Note: the PDK is modified. The flow below ran on ASAP7 with modified .lib files, in which the cells' delays, pin capacitances and power were randomly rescaled. The results are therefore not those of the original ASAP7. The other PDK files (.lef, .gds, wire RC) are unchanged.

### config.mk
export PLATFORM = asap7
export DESIGN_NAME = cmd_dispatch
export DESIGN_NICKNAME = d
export VERILOG_FILES = /design/src/rtl/cmd_dispatch.sv
export SDC_FILE = /design/constraint.sdc
export NUM_CORES = 1
export LEC_CHECK = 0
export BUFFER_PORTS_ARGS = -buffer_cell BUFx2_ASAP7_75t_R
export CORE_UTILIZATION = 40
export CORNER = TC
export CTS_CLUSTER_SIZE = 20
export DETAILED_ROUTE_END_ITERATION = 8
export PLACE_DENSITY = 0.67
export SLEW_MARGIN = 20
export SYNTH_ARGS = -nofsm -noshare
export SYNTH_HDL_FRONTEND = slang
export SYNTH_SLANG_ARGS = --single-unit
export TC_NLDM_LIB_FILES = /design/modified/asap7sc7p5t_AO_RVT_TT_nldm_211120.lib /design/modified/asap7sc7p5t_INVBUF_RVT_TT_nldm_220122.lib /design/modified/asap7sc7p5t_OA_RVT_TT_nldm_211120.lib /design/modified/asap7sc7p5t_SIMPLE_RVT_TT_nldm_211120.lib /design/modified/asap7sc7p5t_SEQ_RVT_TT_nldm_220123.lib
### constraint.sdc
# times in ps, capacitances in fF
create_clock -name clk -period 290 [get_ports clk]
set_input_delay 29 -clock clk [delete_from_list [all_inputs] [get_ports clk]]
set_output_delay 29 -clock clk [all_outputs]
set_load 2 [all_outputs]
### src/rtl/cmd_dispatch.sv
// Trace command dispatcher: a FIFO with decoded outputs and a CLR handshake toward the cache controller.
// Optional dispatch statistics are built only when CMD_STATS_EN is defined.
module cmd_dispatch #(
    parameter int DEPTH      = 4,
    parameter int I_SIZE     = 32,
    parameter int D_SIZE     = 6,
    parameter int INDEX_BITS = 15
) (
    input  logic                                 clk,
    input  logic                                 rst,
    input  logic                                 in_valid,
    output logic                                 in_ready,
    input  logic [3:0]                           in_cmd,
    input  logic [I_SIZE-1:0]                    in_addr,
    output logic                                 out_valid,
    input  logic                                 out_ready,
    output logic [3:0]                           out_cmd,
    output logic [I_SIZE-INDEX_BITS-D_SIZE-1:0]  out_tag,
    output logic [INDEX_BITS-1:0]                out_index,
    output logic [D_SIZE-1:0]                    out_byte,
    output logic                                 out_snoop,
    input  logic                                 clr_done,
    output logic                                 bad_cmd,
    output logic [31:0]                          rd_cnt,
    output logic [31:0]                          wr_cnt,
    output logic [31:0]                          snp_cnt
);

    localparam int TAG_W = I_SIZE - INDEX_BITS - D_SIZE;
    localparam int PTR_W = $clog2(DEPTH);
    localparam int ENT_W = 4 + I_SIZE;
    localparam logic [PTR_W:0]   CNT_ONE = (PTR_W+1)'(1);
    localparam logic [PTR_W:0]   CNT_FULL = (PTR_W+1)'(DEPTH);
    localparam logic [PTR_W-1:0] PTR_ONE = PTR_W'(1);

    typedef enum logic {RUN, WAIT_CLR} state_t;

    state_t            state_q, state_d;
    logic [ENT_W-1:0]  mem_q [DEPTH];
    logic [PTR_W-1:0]  wr_ptr_q, rd_ptr_q;
    logic [PTR_W:0]    count_q;
    logic              bad_cmd_q;

    logic              full, empty, accept, legal, push, pop;
    logic [3:0]        head_cmd;
    logic [I_SIZE-1:0] head_addr;

    always_comb begin
        legal = 1'b0;
        case (in_cmd)
            4'd0, 4'd1, 4'd2, 4'd3, 4'd4, 4'd5, 4'd6, 4'd8, 4'd9: legal = 1'b1;
            default: legal = 1'b0;
        endcase
    end

    assign full     = (count_q == CNT_FULL);
    assign empty    = (count_q == '0);
    assign in_ready = !full;
    assign accept   = in_valid && !full;
    assign push     = accept && legal;
    // Reset suppresses dispatch in the reset cycle itself, before the state registers clear.
    assign out_valid = !rst && (state_q == RUN) && !empty;
    assign pop       = out_valid && out_ready;

    assign {head_cmd, head_addr} = mem_q[rd_ptr_q];

    // Data outputs read zero whenever nothing is queued.
    assign out_cmd   = empty ? 4'd0 : head_cmd;
    assign out_tag   = empty ? '0 : head_addr[I_SIZE-1 -: TAG_W];
    assign out_index = empty ? '0 : head_addr[D_SIZE +: INDEX_BITS];
    assign out_byte  = empty ? '0 : head_addr[D_SIZE-1:0];
    assign out_snoop = (out_cmd >= 4'd3) && (out_cmd <= 4'd6);
    assign bad_cmd   = bad_cmd_q;

    always_ff @(posedge clk) begin
        if (push) begin
            mem_q[wr_ptr_q] <= {in_cmd, in_addr};
        end
    end

    always_ff @(posedge clk) begin
        if (rst) begin
            wr_ptr_q  <= '0;
            rd_ptr_q  <= '0;
            count_q   <= '0;
            bad_cmd_q <= 1'b0;
            state_q   <= RUN;
        end else begin
            bad_cmd_q <= accept && !legal;
            state_q   <= state_d;
            if (push) begin
                wr_ptr_q <= wr_ptr_q + PTR_ONE;
            end
            if (pop) begin
                rd_ptr_q <= rd_ptr_q + PTR_ONE;
            end
            case ({push, pop})
                2'b10:   count_q <= count_q + CNT_ONE;
                2'b01:   count_q <= count_q - CNT_ONE;
                default: count_q <= count_q;
            endcase
        end
    end

    always_comb begin
        state_d = state_q;
        case (state_q)
            RUN: begin
                if (pop && out_cmd == 4'd8) begin
                    state_d = WAIT_CLR;
                end
            end
            WAIT_CLR: begin
                if (clr_done) begin
                    state_d = RUN;
                end
            end
            default: state_d = RUN;
        endcase
    end

`ifdef CMD_STATS_EN
    logic [31:0] rd_cnt_q, wr_cnt_q, snp_cnt_q;

    always_ff @(posedge clk) begin
        if (rst) begin
            rd_cnt_q  <= '0;
            wr_cnt_q  <= '0;
            snp_cnt_q <= '0;
        end else if (pop) begin
            case (out_cmd)
                4'd0, 4'd2:             rd_cnt_q  <= rd_cnt_q + 32'd1;
                4'd1:                   wr_cnt_q  <= wr_cnt_q + 32'd1;
                4'd3, 4'd4, 4'd5, 4'd6: snp_cnt_q <= snp_cnt_q + 32'd1;
                4'd8: begin
                    rd_cnt_q  <= '0;
                    wr_cnt_q  <= '0;
                    snp_cnt_q <= '0;
                end
                default: ;
            endcase
        end
    end

    assign rd_cnt  = rd_cnt_q;
    assign wr_cnt  = wr_cnt_q;
    assign snp_cnt = snp_cnt_q;
`else
    assign rd_cnt  = 32'd0;
    assign wr_cnt  = 32'd0;
    assign snp_cnt = 32'd0;
`endif

endmodule
### asap7_excerpts/config.mk
# Excerpt of asap7/config.mk
# The design's config.mk overrides what is set with ?=.
export DONT_USE_CELLS          = *x1p*_ASAP7* *xp*_ASAP7*
export DONT_USE_CELLS          += SDF* ICG*
export IO_PLACER_H             ?= M4
export IO_PLACER_V             ?= M5
export PLACE_DENSITY ?= 0.60
export MIN_ROUTING_LAYER       ?= M2
export MIN_CLK_ROUTING_LAYER   ?= M4
export MAX_ROUTING_LAYER       ?= M7
### asap7_excerpts/tech.lef
# Excerpt of asap7/lef/asap7_tech_1x_201209.lef
LAYER M2
  TYPE ROUTING ;
  DIRECTION HORIZONTAL ;
  WIDTH 0.018 ;
  PITCH 0.045 0.036 ;
END M2
LAYER M3
  TYPE ROUTING ;
  DIRECTION VERTICAL ;
  PITCH 0.036 ;
  WIDTH 0.018 ;
END M3
LAYER M4
  TYPE ROUTING ;
  DIRECTION HORIZONTAL ;
  PITCH 0.048 ;
  WIDTH 0.024 ;
END M4
LAYER M5
  TYPE ROUTING ;
  DIRECTION VERTICAL ;
  PITCH 0.048 ;
  WIDTH 0.024 ;
END M5
LAYER M6
  TYPE ROUTING ;
  DIRECTION HORIZONTAL ;
  PITCH 0.064 ;
  WIDTH 0.032 ;
END M6
LAYER M7
  TYPE ROUTING ;
  DIRECTION VERTICAL ;
  PITCH 0.064 ;
  WIDTH 0.032 ;
  TYPE ROUTING ;
  DIRECTION VERTICAL ;
END M7
# Excerpt of asap7/lef/asap7sc7p5t_28_R_1x_220121a.lef
SITE asap7sc7p5t
  CLASS CORE ;
  SIZE 0.054 BY 0.270 ;
END asap7sc7p5t
### asap7_excerpts/setRC.tcl
# Excerpt of asap7/setRC.tcl
# kohm/um and fF/um, for estimates until the routed wires are extracted.
set_layer_rc -layer M2 -resistance 4.62311E-02 -capacitance 1.84542E-01
set_layer_rc -layer M3 -resistance 3.63251E-02 -capacitance 1.53955E-01
set_layer_rc -layer M4 -resistance 2.03083E-02 -capacitance 1.89434E-01
set_layer_rc -layer M5 -resistance 1.93005E-02 -capacitance 1.71593E-01
set_layer_rc -layer M6 -resistance 1.18619E-02 -capacitance 1.76146E-01
set_layer_rc -layer M7 -resistance 1.25311E-02 -capacitance 1.47030E-01
set_wire_rc -signal -resistance 3.23151E-02 -capacitance 1.73323E-01
set_wire_rc -clock -resistance 5.13971E-02 -capacitance 1.44549E-01
### asap7_excerpts/modified/cells.lib
/* modified .lib (not the original values) */
/* Excerpt of the modified library that the flow read. Cells: for some kinds of gate, the type with
   the most total area after synthesis of the first run. Some cells of the worst setup path after
   synthesis of the first run are included. Some of that path's arcs have their delay table, with
   only the index points near the path's slews and loads. Further tables are examples, with their
   first few index points only. Units and nominal conditions, the same in each file, are given once.
   Other cells, attributes and tables are omitted. */
/* /design/modified/asap7sc7p5t_AO_RVT_TT_nldm_211120.lib (modified) */
library (asap7sc7p5t_AO_RVT_TT_nldm_211120) {
  delay_model : table_lookup;
  capacitive_load_unit (1,ff);
  leakage_power_unit : "1pW";
  time_unit : "1ps";
  voltage_unit : "1V";
  nom_voltage : 0.7;
  lu_table_template (delay_template_7x7_x1) {
    variable_1 : input_net_transition;
    variable_2 : total_output_net_capacitance;
  }
  power_lut_template (power_template_7x7_x1) {
    variable_1 : input_transition_time;
    variable_2 : total_output_net_capacitance;
  }
  cell (AO21x1_ASAP7_75t_R) {
    area : 0.08748;
    leakage_power () {
      value : 230.533;
    }
    pin (Y) {
      direction : output;
      function : "(A1 * A2) + (B)";
      max_capacitance : 46.08;
      timing () {
        related_pin : "A1";
        timing_sense : positive_unate;
        timing_type : combinational;
        cell_rise (delay_template_7x7_x1) {
          index_1 ("5, 10, 20");
          index_2 ("0.72, 1.44");
          values ( \
            "23.5599, 28.1841", \
            "25.1254, 29.7473", \
            "28.001, 32.6278" \
          );
        }
      }
      internal_power () {
        related_pin : "B";
        when : "(!A1 * !A2)";
        rise_power (power_template_7x7_x1) {
          index_1 ("5, 10");
          index_2 ("0.72, 1.44, 2.88");
          values ( \
            "0.0879326, 0.0914596, 0.0943472", \
            "0.0843134, 0.0876412, 0.0906349" \
          );
        }
      }
    }
    pin (A1) {
      direction : input;
      capacitance : 0.67835;
    }
    pin (A2) {
      direction : input;
      capacitance : 0.695424;
    }
    pin (B) {
      direction : input;
      capacitance : 0.696299;
    }
  }
}
/* /design/modified/asap7sc7p5t_INVBUF_RVT_TT_nldm_220122.lib (modified) */
library (asap7sc7p5t_INVBUF_RVT_TT_nldm_211120) {
  lu_table_template (delay_template_7x7_x1) {
    variable_1 : input_net_transition;
    variable_2 : total_output_net_capacitance;
  }
  cell (BUFx2_ASAP7_75t_R) {
    area : 0.0729;
    leakage_power () {
      value : 177.354;
    }
    pin (Y) {
      direction : output;
      function : "A";
      max_capacitance : 92.16;
      timing () {
        related_pin : "A";
        timing_sense : positive_unate;
        timing_type : combinational;
        cell_rise (delay_template_7x7_x1) {
          index_1 ("10, 20, 40");
          index_2 ("1.44, 2.88, 5.76, 11.52");
          values ( \
            "15.7187, 18.4453, 23.5561, 33.1074", \
            "18.4324, 21.1775, 26.1741, 35.7231", \
            "22.9322, 25.7632, 30.812, 40.4018" \
          );
        }
      }
    }
    pin (A) {
      direction : input;
      capacitance : 0.528936;
    }
  }
  cell (INVx1_ASAP7_75t_R) {
    area : 0.04374;
    leakage_power () {
      value : 119.712;
    }
    pin (Y) {
      direction : output;
      function : "!A";
      max_capacitance : 46.08;
      timing () {
        related_pin : "A";
        timing_sense : negative_unate;
        timing_type : combinational;
        cell_rise (delay_template_7x7_x1) {
          index_1 ("5, 10");
          index_2 ("0.72, 1.44, 2.88");
          values ( \
            "5.87108, 8.36506, 13.2392", \
            "7.39446, 9.87351, 14.716" \
          );
        }
      }
    }
    pin (A) {
      direction : input;
      capacitance : 0.557935;
    }
  }
}
/* /design/modified/asap7sc7p5t_OA_RVT_TT_nldm_211120.lib (modified) */
library (asap7sc7p5t_OA_RVT_TT_nldm_211120) {
  lu_table_template (delay_template_7x7_x1) {
    variable_1 : input_net_transition;
    variable_2 : total_output_net_capacitance;
  }
  cell (OA211x2_ASAP7_75t_R) {
    area : 0.11664;
    leakage_power () {
      value : 293.125;
    }
    pin (Y) {
      direction : output;
      function : "(A1 * B * C) + (A2 * B * C)";
      max_capacitance : 92.16;
    }
    pin (A1) {
      direction : input;
      capacitance : 0.522258;
    }
    pin (A2) {
      direction : input;
      capacitance : 0.553092;
    }
    pin (B) {
      direction : input;
      capacitance : 0.421379;
    }
    pin (C) {
      direction : input;
      capacitance : 0.432766;
    }
  }
  cell (OA21x2_ASAP7_75t_R) {
    area : 0.10206;
    pin (Y) {
      direction : output;
      function : "(A1 * B) + (A2 * B)";
      max_capacitance : 92.16;
      timing () {
        related_pin : "A2";
        timing_sense : positive_unate;
        timing_type : combinational;
        cell_fall (delay_template_7x7_x1) {
          index_1 ("5, 10, 20");
          index_2 ("1.44, 2.88");
          values ( \
            "34.4369, 39.4442", \
            "36.4136, 41.4371", \
            "40.9819, 46.0036" \
          );
        }
      }
    }
    pin (A1) {
      direction : input;
      capacitance : 0.593512;
    }
    pin (A2) {
      direction : input;
      capacitance : 0.625833;
    }
    pin (B) {
      direction : input;
      capacitance : 0.61274;
    }
  }
}
/* /design/modified/asap7sc7p5t_SIMPLE_RVT_TT_nldm_211120.lib (modified) */
library (asap7sc7p5t_SIMPLE_RVT_TT_nldm_211120) {
  lu_table_template (delay_template_7x7_x1) {
    variable_1 : input_net_transition;
    variable_2 : total_output_net_capacitance;
  }
  power_lut_template (power_template_7x7_x1) {
    variable_1 : input_transition_time;
    variable_2 : total_output_net_capacitance;
  }
  cell (AND2x2_ASAP7_75t_R) {
    area : 0.08748;
    leakage_power () {
      value : 172.254;
    }
    pin (Y) {
      direction : output;
      function : "(A * B)";
      max_capacitance : 92.16;
      timing () {
        related_pin : "A";
        timing_sense : positive_unate;
        timing_type : combinational;
        cell_rise (delay_template_7x7_x1) {
          index_1 ("5, 10");
          index_2 ("1.44, 2.88, 5.76");
          values ( \
            "16.6784, 19.7538, 25.0972", \
            "17.718, 20.7842, 26.1481" \
          );
        }
      }
    }
    pin (A) {
      direction : input;
      capacitance : 0.425327;
    }
    pin (B) {
      direction : input;
      capacitance : 0.463163;
    }
  }
  cell (NAND2x1_ASAP7_75t_R) {
    area : 0.08748;
    leakage_power () {
      value : 123.168;
    }
    pin (Y) {
      direction : output;
      function : "(!A) + (!B)";
      max_capacitance : 46.08;
      timing () {
        related_pin : "B";
        timing_sense : negative_unate;
        timing_type : combinational;
        cell_fall (delay_template_7x7_x1) {
          index_1 ("20, 40, 80");
          index_2 ("0.72, 1.44, 2.88");
          values ( \
            "12.259, 15.7306, 21.2948", \
            "15.4844, 20.279, 27.8005", \
            "19.1773, 25.6655, 36.0245" \
          );
        }
      }
    }
    pin (A) {
      direction : input;
      capacitance : 1.02979;
    }
    pin (B) {
      direction : input;
      capacitance : 1.02994;
    }
  }
  cell (NOR2x1_ASAP7_75t_R) {
    area : 0.08748;
    leakage_power () {
      value : 118.991;
    }
    pin (Y) {
      direction : output;
      function : "(!A * !B)";
      max_capacitance : 46.08;
      timing () {
        related_pin : "A";
        timing_sense : negative_unate;
        timing_type : combinational;
        cell_rise (delay_template_7x7_x1) {
          index_1 ("5, 10");
          index_2 ("0.72, 1.44, 2.88");
          values ( \
            "9.97086, 12.985, 18.923", \
            "11.5862, 14.6242, 20.593" \
          );
        }
      }
      internal_power () {
        related_pin : "B";
        rise_power (power_template_7x7_x1) {
          index_1 ("5, 10");
          index_2 ("0.72, 1.44");
          values ( \
            "0.212115, 0.216272", \
            "0.205391, 0.211787" \
          );
        }
      }
    }
    pin (A) {
      direction : input;
      capacitance : 0.951292;
    }
    pin (B) {
      direction : input;
      capacitance : 0.966321;
    }
  }
  cell (OR2x2_ASAP7_75t_R) {
    area : 0.08748;
    leakage_power () {
      value : 223.777;
    }
    pin (Y) {
      direction : output;
      function : "(A) + (B)";
      max_capacitance : 92.16;
      timing () {
        related_pin : "A";
        timing_sense : positive_unate;
        timing_type : combinational;
        cell_rise (delay_template_7x7_x1) {
          index_1 ("5, 10");
          index_2 ("1.44, 2.88, 5.76");
          values ( \
            "17.9425, 21.2142, 27.0668", \
            "19.6533, 22.9404, 28.7958" \
          );
        }
      }
    }
    pin (A) {
      direction : input;
      capacitance : 0.435777;
    }
    pin (B) {
      direction : input;
      capacitance : 0.447857;
    }
  }
  cell (TIELOx1_ASAP7_75t_R) {
    area : 0.04374;
    leakage_power () {
      value : 2.98006;
    }
    pin (L) {
      direction : output;
      function : "0";
    }
  }
  cell (XNOR2x2_ASAP7_75t_R) {
    area : 0.16038;
    leakage_power () {
      value : 276.748;
    }
    pin (Y) {
      direction : output;
      function : "(A * B) + (!A * !B)";
      max_capacitance : 92.16;
      timing () {
        related_pin : "A";
        timing_sense : positive_unate;
        timing_type : combinational;
        when : "B";
        cell_rise (delay_template_7x7_x1) {
          index_1 ("5, 10, 20");
          index_2 ("1.44, 2.88, 5.76");
          values ( \
            "32.6224, 38.1279, 47.5826", \
            "34.3424, 39.8472, 49.3038", \
            "37.6915, 43.178, 52.5994" \
          );
        }
      }
    }
    pin (A) {
      direction : input;
      capacitance : 1.06992;
    }
    pin (B) {
      direction : input;
      capacitance : 1.03438;
    }
  }
}
/* /design/modified/asap7sc7p5t_SEQ_RVT_TT_nldm_220123.lib (modified) */
library (asap7sc7p5t_SEQ_RVT_TT_nldm_220123) {
  lu_table_template (delay_template_7x7) {
    variable_1 : input_net_transition;
    variable_2 : total_output_net_capacitance;
  }
  power_lut_template (passive_power_template_7x1) {
    variable_1 : input_transition_time;
  }
  cell (DFFHQNx1_ASAP7_75t_R) {
    area : 0.2916;
    leakage_power () {
      value : 282.577;
    }
    pin (QN) {
      direction : output;
      function : "IQN";
      max_capacitance : 46.08;
      timing () {
        related_pin : "CLK";
        timing_sense : non_unate;
        timing_type : rising_edge;
        cell_rise (delay_template_7x7) {
          index_1 ("5, 10");
          index_2 ("0.72, 1.44");
          values ( \
            "52.5119, 57.9695", \
            "54.4447, 59.9085" \
          );
        }
      }
    }
    pin (CLK) {
      direction : input;
      capacitance : 0.569683;
      internal_power () {
        when : "(!D * !QN)";
        fall_power (passive_power_template_7x1) {
          index_1 ("5, 10");
          values ( \
            "0.545145, 0.541885" \
          );
        }
      }
    }
    pin (D) {
      direction : input;
      capacitance : 0.670586;
    }
    ff (IQN,IQNN) {
      clocked_on : "CLK";
      next_state : "!D";
    }
  }
}
(results with the modified .lib)
Use of the excerpt's cells after synthesis of the first run
Cells by type
  DFFHQNx1: count 155, area of all instances 45.198 um^2
  AO21x1: count 117, area of all instances 10.235 um^2
  NOR2x1: count 113, area of all instances 9.885 um^2
  BUFx2: count 127, area of all instances 9.258 um^2
  OA211x2: count 73, area of all instances 8.515 um^2
  NAND2x1: count 74, area of all instances 6.474 um^2
  AND2x2: count 41, area of all instances 3.587 um^2
  INVx1: count 81, area of all instances 3.543 um^2
  OA21x2: count 34, area of all instances 3.470 um^2
  XNOR2x2: count 4, area of all instances 0.642 um^2
  OR2x2: count 3, area of all instances 0.262 um^2
  TIELOx1: count 1, area of all instances 0.044 um^2
  types not in the excerpt (17): count 94, area of all instances 10.673 um^2
  total: count 917, area of all instances 111.785 um^2

Cell delays on the worst setup path before layout of the first run
OpenSTA, ideal clock, no wires.
Launch
  path type: register to output
  clock arrival at the launching flip-flop: 0.0 ps
Arc by arc
  DFFHQNx1: arc CLK -> QN, transitions rise -> rise, input transition 0.0 ps, load 0.53 fF, cell delay 49.1 ps
  BUFx2: arc A -> Y, transitions rise -> rise, input transition 18.0 ps, load 7.68 fF, cell delay 28.8 ps
  BUFx2: arc A -> Y, transitions rise -> rise, input transition 30.9 ps, load 6.72 fF, cell delay 30.3 ps
  BUFx2: arc A -> Y, transitions rise -> rise, input transition 27.6 ps, load 5.67 fF, cell delay 27.8 ps
  BUFx2: arc A -> Y, transitions rise -> rise, input transition 23.9 ps, load 10.28 fF, cell delay 34.6 ps
  NAND2x1: arc B -> Y, transitions rise -> fall, input transition 40.3 ps, load 0.41 fF, cell delay 13.5 ps
  OA211x2: arc B -> Y, transitions fall -> fall, input transition 15.4 ps, load 0.63 fF, cell delay 52.7 ps
  OA21x2: arc A2 -> Y, transitions fall -> fall, input transition 18.6 ps, load 2.00 fF, cell delay 42.3 ps
At the end point
  arrival: 279.0 ps
  required time: 261.0 ps
  path slack: -18.0 ps

(results with the modified .lib)
==> results of run 1 <==
worst max-delay path, stage by stage (launching register included):
cell and delay, ps:
DFFHQNx3 86, NAND2x1 16, OA211x2 54, AO21x2 47, AND3x1 19, OA211x2 43, BUFx3 19
cell usage in the layout (no fill, tap or decap), types with 3 or more instances in the layout:
master,instances
BUFx12f,14
INVx3,5
NAND2x2,11
AO21x2,32
BUFx16f,4
OA21x2,34
NAND2x1,64
NOR2x1,100
DFFHQNx1,154
OAI21x1,6
BUFx3,48
NOR2x2,13
AO21x1,115
AND2x2,40
XNOR2x2,4
BUFx10,21
BUFx2,97
OR2x2,3
INVx1,81
BUFx4f,3
OA211x2,73
BUFx6f,18
AND3x1,7
TIELOx1,96
AND4x2,5
flip-flops by register name (all words and copies together) (netlist names), named ones only:
signal and count:
mem_q 144, count_q 3, wr_ptr_q 2, state_q 1, bad_cmd 1, rd_ptr_q 2
stage by stage:
step	setup TNS (ps)	hold slack (ps)	setup slack, ps
finish	-2829	3.049	-91.42
global route	-3455	1.443	-101.1
CTS	-2874	0.4116	-91.20
detailed placement	-635.1	52.21	-27.73
global placement	-592.1	52.48	-25.19
floorplan	0	25.18	0.3424
what timing repair did:
item                                   in CTS  in global routing
hold buffers                               38                  0
setup endpoints to repair                  39                128
gates resized for setup                    40                 81
pin swaps                                  33                 37
setup buffers                               2                 12
cloned                                      3                 13
endpoints found under the hold margin     106                  0
how the worst max path moves through the flow:
stage          slack (ps)             to      from
5_1_grt              -101      out_snoop  register
6_report              -91      out_snoop  register
3_5_place_dp          -28  out_index[13]  register
2_1_floorplan         0.3    out_byte[0]  register
4_1_cts               -91      out_snoop  register
3_3_place_gp          -25  out_index[13]  register
logic make-up after synthesis:
family / synth area share (%)
buf+inv: 15.13
compound gates: 23.70
simple gates: 20.13
flops: 40.43
xor+xnor: 0.5739
other cells: 0.03913
area by class of cell:
class                      count  area [sq um]  share of cell area (%)
multi-input combinational    521         51.21                   38.84
sequential                   155         45.23                   34.30
timing repair buffer         183         19.00                   14.41
clock buffer                  23         4.593                   3.483
tie                           96         4.199                   3.185
inverter                      81         3.558                   2.698
tap                          122         3.558                   2.698
clock inverter                 7        0.5103                  0.3870
layer usage:
metal | global-route usage, % | vias up | share of wire, %
M1 | - | 3069 | -
M2 | 16.68 | 4000 | 41
M3 | 13.61 | 429 | 45
M4 | 2.517 | 126 | 9.0
M5 | 2.971 | 0 | 5.3
M6 | 0 | 0 | 0
M7 | 0 | - | 0
power groups by stage:
stage	clock [mW]	combinational (mW)	sequential, mW
global route	0.573	0.741	1.07
global placement	0	0.647	1.06
detailed placement	0	0.650	1.06
finish	0.549	0.702	1.06
CTS	0.556	0.670	1.05
floorplan	0	0.588	1.05
Yosys cell counts, drive strengths merged:
master and number:
NOR2 113, AO21 147, TIELO 1, AND4 7
AND3 7, OAI21 6, OA211 73, XNOR2 4
NAND3 1, AND2 41, AO22 1, OR4 2
OA21 34, DFFHQN 155, OR2 3, NAND2 75
OR5 1, AOI21 2, INV 81, BUF 159
AOI22 1, OR3 3
==> summary.md, run 1 <==
| Metric | Value |
|---|---|
| Status | `finished, violations left` |
| Violated checks | `setup timing` |
| Initial DRC count | `197` |
| Hold Fails Final Rpt | `0` |
| RR Endpoint | `state_q` |
| FMAX | `2622 MHz` |
| Final Slew Violations | `0` |
| Endpoint, Worst Hold | `state_q` |
| Switching Fraction | `30.63%` |
| Hold path depth | `4` |
| Finished Layout Cells | `1,188` |
| M3 Routed Length | `1.008 mm` |
| Share of layout cells above drive strength 1 | `40.53%` |
| Htree depth | `4` |
| Pwr Total | `2.310 mW` |
| WS Path Type | `reg2out` |
| Setup crit start kind | `register` |
| Final Core Density | `47.98%` |
| Measured slew at the worst slew-check pin | `79.71 ps` |
| Die area | `350.3 sq um` |
| GRT Util Overall | `7.256%` |
| R2R setup slack | `-11 ps` |
| Drt total wl | `2.238 mm` |
| CP endpoint kind | `primary output` |
| CTS root buf | `BUFx4` |
| Slew HR | `75.09%` |
| Via/cell ratio | `6.418` |
| Area growth, synth to finish | `17.95%` |
| Clock network fraction of total power | `23.8%` |
| Clk slew on worst S/H paths | `13 ps` |
| Synth area leaders | `DFFHQNx1, AO21x1, NOR2x1` |
| Leak pwr | `186.4 nW` |
| # IOs | `177` |
| Core area | `274.8 sq um` |
| DRC errors left | `0` |
| Worst min-delay path startpoint | `rst` |
| Latest clock arrival within the worst-skew pair | `69 ps` |
| Post-synth top area share | `40.43%` |
| Post-route setup slack | `-91.42 ps` |
| CTS max path bufs | `2` |
| Arrival @ worst endpoint | `352 ps` |
| Clk sinks | `155` |
| Filler Cell Count | `1,436` |
| Internal power | `1.602 mW` |
| Sequential share of power | `45.8%` |
| Antenna diodes | `0` |
| Vias | `7,624` |
| Drt wl/cell | `1.884 um` |
| DP Area | `115.9 sq um` |
| FP Rows | `61` |
| Unrepaired setup endpoints after global routing | `true` |
| Max VDD drop | `0.005274 V` |
| Vias in the first global route | `6,962` |
| Syn Std Cell Area | `111.8 sq um` |
| Die height | `18.72 um` |
| Fin area | `131.8 sq um` |
| GRT overflow | `0` |
| Syn Area/Cell | `0.1219 sq um` |
| HP Class | `in2reg` |
| Final Wtd Congestion | `0.5214` |
| Total CTS buffers | `17` |
| Final Cycle Share | `131.5%` |
| Worst Clk Skew | `4.449 ps` |
| R2R depth | `6` |
| Yosys warning count | `1` |
| Largest area contributor in the netlist | `DFFHQNx1` |
| Yosys reg bits | `155` |
| TritonCTS clock tree | `built` |
| Netlist cell types | `29` |
| Max-cap violations | `0` |
| Post-Synthesis Cells | `917` |
| M4 wire length | `202 um` |
| Dpl hpwl | `1.378 mm` |
| M2 WL | `910 um` |
| Crit Path Max Fanout | `7` |
| Final setup violation count | `57` |
| Final Critical Period | `381.4 ps` |
| IO Port Bufs | `80` |
| Die width | `18.72 um` |
| DR pass1 iterations | `4` |
| NetSw | `0.7076 mW` |
| Nets | `1,096` |
| PwrDens | `17,520 nW/um^2` |
| Critical path required time | `261 ps` |
| Antenna-violating nets left | `0` |
| Comb pwr share | `30.4%` |
| Initial Util | `40.68%` |
| Cells after DPL | `1,091` |
| Post-synthesis sequential area ratio | `40.43%` |
| Largest net degree at the start of global routing | `41` |
| Global-route wire length before repair | `3.283 mm` |
(Power assumes the default switching activity.)
==> run 2: changes to the inputs <==
- CELL_PAD_IN_SITES_DETAIL_PLACEMENT: unset -> 1
- CELL_PAD_IN_SITES_GLOBAL_PLACEMENT: unset -> 1
- CORE_UTILIZATION: 40 -> 39
- CTS_CLUSTER_SIZE: 20 -> unset
- PLACE_DENSITY: 0.67 -> 0.8
(results with the modified .lib)
==> summary.md, run 2 (synthesis results as in run 1) <==
| Metric | Value |
|---|---|
| R2R setup slack | `-9 ps` |
| Crit Path Max Fanout | `56` |
| Initial Util | `39.51%` |
| Final Critical Period | `417.8 ps` |
| Status | `finished, violations left` |
| Final Cycle Share | `144.1%` |
| Nets | `1,115` |
| Largest Register | `mem_q` |
| Htree depth | `4` |
| Fin area | `135.5 sq um` |
| Drt total wl | `2.673 mm` |
| Max-cap violations | `0` |
| Clk sinks | `155` |
| Antenna diodes | `0` |
| M4 wire length | `182 um` |
| # IOs | `177` |
| DRC errors left | `0` |
| Area growth, synth to finish | `21.21%` |
| GRT overflow | `0` |
| Top flop regs | `mem_q x144, count_q x3` |
| Critical path required time | `261 ps` |
| Measured slew at the worst slew-check pin | `122.8 ps` |
| Final Slew Violations | `0` |
| Die height | `18.93 um` |
| CTS root buf | `BUFx4` |
| Total CTS buffers | `17` |
| Antenna-violating nets left | `0` |
| DR pass1 iterations | `3` |
| Sequential share of power | `45.2%` |
| DP Area | `116.0 sq um` |
| Commonest non-fill, non-tap cell in the layout | `DFFHQNx1` |
| Vias in the first global route | `7,487` |
| Slew HR | `61.64%` |
| Arrival @ worst endpoint | `389 ps` |
| Die width | `18.93 um` |
| Violated checks | `setup timing` |
| Comb pwr share | `31.2%` |
| HP Class | `in2reg` |
| TritonCTS clock tree | `built` |
| Latest clock arrival within the worst-skew pair | `69 ps` |
| Setup TNS | `-3485 ps` |
| Max VDD drop | `0.004652 V` |
| CP endpoint kind | `primary output` |
| Via/cell ratio | `6.596` |
| Share of layout cells above drive strength 1 | `42.59%` |
| Die area | `358.3 sq um` |
| M2 WL | `1.078 mm` |
| Most frequent cells in the layout | `DFFHQNx1, AO21x1, BUFx2` |
| Filler Cell Count | `1,904` |
| Largest net degree at the start of global routing | `57` |
| M3 Routed Length | `1.301 mm` |
| FMAX | `2393 MHz` |
| Hold Fails Final Rpt | `0` |
| Setup crit start kind | `register` |
| Global-route wire length before repair | `3.721 mm` |
| Final setup violation count | `84` |
| CTS max path bufs | `2` |
| Clock network fraction of total power | `23.6%` |
| GRT Util Overall | `8.049%` |
| Switching Fraction | `31.46%` |
| Max reg flops | `144` |
| Worst Clk Skew | `4.655 ps` |
| NetSw | `0.7444 mW` |
| WS Path Type | `reg2out` |
| FP Rows | `62` |
| Final Wtd Congestion | `0.5275` |
| Unrepaired setup endpoints after global routing | `true` |
| Multi-input logic area | `51.72 sq um` |
| Dpl hpwl | `1.496 mm` |
| Seq. cell area | `45.23 sq um` |
| Internal power | `1.622 mW` |
| Initial DRC count | `163` |
| Post-route setup slack | `-127.8 ps` |
| PwrDens | `17,470 nW/um^2` |
| Leak pwr | `196.4 nW` |
| IO Port Bufs | `80` |
| Core area | `282.9 sq um` |
| Vias | `7,988` |
| Post-place setup slack | `-37.46 ps` |
| Clk slew on worst S/H paths | `14 ps` |
| Drt wl/cell | `2.207 um` |
run 2: critical path, cell delays in order (launching register included):
cell      delay (ps)
DFFHQNx3          79
BUFx6f            23
BUFx3             19
BUFx16f           20
OA211x2           86
OA21x2            39
BUFx2             19
run 2: through the flow:
step	hold WS [ps]	std cells	utilization (%)	total power, mW
3_3_place_gp	52.69	1090	40.98	1.715
6_report	4.077	1211	47.89	2.366
4_1_cts	0.9395	1179	45.49	2.306
5_1_grt	1.521	1211	47.89	2.436
3_5_place_dp	52.87	1090	40.98	1.725
2_1_floorplan	25.18	1012	-	1.641
run 2: final timing paths:
kind	start	endpoint	depth (start not counted)
setup / recovery	register	out_tag[2]	6
hold / removal	in_addr[29]	mem_q[0][29]	3
setup reg to reg	count_q[1]	mem_q[2][19]	7
hold reg to reg	mem_q[0][33]	mem_q[0][33]	1
run 2: layer usage:
metal / global-route usage, % / part of all wire [%]
M7: 0 / 0
M6: 0 / 0
M5: 2.941 / 4.1
M3: 16.22 / 49
M2: 17.78 / 40
M4: 2.324 / 6.8
run 2: layout make-up:
| class | count | share of cell area [%] |
|---|---|---|
| Clock buffer | 25 | 3.443 |
| Clock inverter | 7 | 0.3981 |
| Inverter | 81 | 2.626 |
| Multi-Input combinational cell | 521 | 38.17 |
| Sequential cell | 155 | 33.38 |
| Tap cell | 124 | 2.669 |
| Tie cell | 96 | 3.099 |
| Timing Repair Buffer | 202 | 16.22 |
run 2: power groups by stage:
stage / registers [mW] / logic [mW] / clock network, mW
after global routing: 1.08 / 0.775 / 0.582
after global placement: 1.06 / 0.650 / 0
final: 1.07 / 0.738 / 0.560
after detailed placement: 1.07 / 0.658 / 0
after floorplan: 1.05 / 0.588 / 0
after CTS: 1.06 / 0.687 / 0.563
run 2: timing repair:
action / in CTS / in global routing
pin swaps: 39 / 31
endpoints found under the hold margin: 105 / 4
gates resized for setup: 52 / 71
setup endpoints to repair: 39 / 128
cloned: 7 / 11
setup buffers: 13 / 19
hold buffers: 38 / 3
==> run 3: changes to the inputs <==
- CORE_MARGIN: unset -> 0.5
- HOLD_SLACK_MARGIN: unset -> 10.0
(results with the modified .lib)
==> summary.md, run 3 (synthesis results as in run 1) <==
| Metric | Value |
|---|---|
| Hold Fails Final Rpt | `0` |
| Worst min-delay path startpoint | `in_valid` |
| WS Path Type | `reg2out` |
| Endpoint, Worst Hold | `bad_cmd` |
| Post-route setup slack | `-107.5 ps` |
| Htree depth | `4` |
| R2r startpoint | `count_q[0]` |
| Total CTS buffers | `17` |
| Via/cell ratio | `6.981` |
| GRT Util Overall | `9.286%` |
| Nets | `1,187` |
| CP endpoint kind | `primary output` |
| Unrepaired setup endpoints after global routing | `true` |
| Setup TNS | `-4316 ps` |
| Largest Register | `mem_q` |
| Multi-input logic area | `56.69 sq um` |
| IO Port Bufs | `80` |
| Final Cycle Share | `137.1%` |
| CP Cell Sequence | `BUFx6f > NAND2x1 > OA211x2 > AO21x2 > AOI21x1 > OA211x2 > BUFx3` |
| Final setup violation count | `168` |
| DR pass1 iterations | `4` |
| Cell family with most CP delay | `compound AO/OA/AOI/OAI gates` |
| Clock network fraction of total power | `24.1%` |
| PwrDens | `16,750 nW/um^2` |
| FMAX | `2516 MHz` |
| Leak pwr | `236.5 nW` |
| Worst Clk Skew | `6.586 ps` |
| Worst path bufs/invs | `2` |
| Arrival @ worst endpoint | `369 ps` |
| Switching Fraction | `33.12%` |
| Largest net degree at the start of global routing | `45` |
| Drt total wl | `3.197 mm` |
| FP Rows | `62` |
| Hold path depth | `4` |
| Clk slew on worst S/H paths | `20 ps` |
| # IOs | `177` |
| Measured slew at the worst slew-check pin | `87.11 ps` |
| Die height | `17.93 um` |
| Violated checks | `setup timing` |
| Die area | `321.5 sq um` |
| R2R depth | `9` |
| Most used cell, CP | `OA211x2` |
| Status | `finished, violations left` |
| Crit Path Max Fanout | `5` |
| Final Wtd Congestion | `0.5434` |
| Max-cap violations | `0` |
| NetSw | `0.8464 mW` |
| Comb pwr share | `32.3%` |
| Final Slew Violations | `0` |
| Vias in the first global route | `7,896` |
| Sequential share of power | `43.6%` |
| RR Endpoint | `mem_q[0][13]` |
| Global-route wire length before repair | `3.793 mm` |
| Max reg flops | `144` |
| Commonest non-fill, non-tap cell in the layout | `DFFHQNx1` |
| Slowest CP cell | `DFFHQNx3` |
| Final Critical Period | `397.5 ps` |
| Critical path required time | `261 ps` |
| Clk sinks | `155` |
| Filler Cell Count | `1,865` |
| Core area | `282.0 sq um` |
| R2R setup slack | `-22 ps` |
| Finished Layout Cells | `1,283` |
| Initial DRC count | `166` |
| Max VDD drop | `0.005308 V` |
| DRC errors left | `0` |
| Seq. cell area | `45.23 sq um` |
| Setup crit start kind | `register` |
| Internal power | `1.709 mW` |
| CTS root buf | `BUFx4` |
| Slew HR | `72.78%` |
| Antenna-violating nets left | `0` |
| CTS max path bufs | `2` |
| Top flop regs | `mem_q x144, count_q x3` |
| TritonCTS clock tree | `built` |
| Initial Util | `39.64%` |
| Most frequent cells in the layout | `DFFHQNx1, BUFx2, AO21x1` |
| Drt wl/cell | `2.492 um` |
| Crit-path max cell delay | `76 ps` |
| Die width | `17.93 um` |
| Dpl hpwl | `1.370 mm` |
| Antenna diodes | `0` |
| Cells after DPL | `1,091` |
| Latest clock arrival within the worst-skew pair | `72 ps` |
| GRT overflow | `0` |
| Area growth, synth to finish | `36.48%` |
| Share of layout cells above drive strength 1 | `53.32%` |
| HP Class | `in2reg` |
| Vias | `8,957` |
run 3: cell types whose count changed in the layout (fill, tap and decap cells not counted), moves of 3 or more:
cell and change:
NOR2x2 +68, BUFx16f +5, BUFx10 -3, BUFx12f +17, NOR2x1 -68, BUFx6f +12, NAND2x1 -14, BUFx2 +22
NAND2x2 +14, BUFx3 +15, INVx3 -3
run 3: per-stage QoR:
| stage | setup WS (ps) | hold WS [ps] | instance area [sq um] | utilization [%] | total power, mW |
|---|---|---|---|---|---|
| finish | -107.5 | 11.29 | 152.6 | 54.09 | 2.556 |
| detailed placement | -22.85 | 54.25 | 116.6 | 41.35 | 1.725 |
| CTS | -92.17 | 10.03 | 134.2 | 47.60 | 2.373 |
| global placement | -22.75 | 53.16 | 116.6 | 41.35 | 1.717 |
| floorplan | 0.3424 | 25.18 | 116.1 | - | 1.641 |
| global route | -113.7 | 8.774 | 152.6 | 54.09 | 2.622 |
run 3: how the worst max path moves through the flow:
stage / from / to / slack [ps] / depth (start not counted)
after floorplan: register / out_byte[0] / 0.3 / 7
after detailed placement: register / out_snoop / -23 / 7
after global routing: register / out_snoop / -114 / 8
after CTS: register / out_snoop / -92 / 7
after global placement: register / out_index[8] / -23 / 5
final: register / out_snoop / -108 / 7
run 3: timing repair:
item                                    4_1_cts  5_1_grt
setup buffers                                10       29
hold buffers                                 80        2
resized for setup                            73      210
cloned                                        8       34
endpoints found under the hold margin       151        2
endpoints found under the setup margin       39      176
pin swaps                                    59       56
run 3: layout make-up:
| cell class | count | area share (%) |
|---|---|---|
| Multi-Input combinational cell | 521 | 37.16 |
| Sequential cell | 155 | 29.64 |
| Timing Repair Buffer | 274 | 21.35 |
| Clock buffer | 22 | 3.029 |
| Tie cell | 96 | 2.752 |
| Tap cell | 124 | 2.370 |
| Inverter | 81 | 2.332 |
| Clock inverter | 10 | 1.367 |
run 3: power groups by stage:
stage	logic, mW	registers (mW)	clock network, mW
4_1_cts	0.705	1.05	0.613
2_1_floorplan	0.588	1.05	0
3_5_place_dp	0.659	1.07	0
3_3_place_gp	0.652	1.07	0
6_report	0.824	1.11	0.617
5_1_grt	0.862	1.12	0.637
run 3: per-layer routing:
layer  vias to the layer above  routed length, um  track usage (%)
M2                        4958               1234            21.53
M4                         148                285            2.218
M5                           0                107            3.013
M6                           0                  0                0
M3                         598               1570            18.58
M7                           -                  0                0
M1                        3253                  -                -
run 3: worst register-to-register path, delay by kind of cell (launching register included):
kind                   cells  stage delay, ps
AO/OA/AOI/OAI              2              72
AND/OR/NAND/NOR            3              79
buffers and inverters      4              86
flip-flops                 1              66
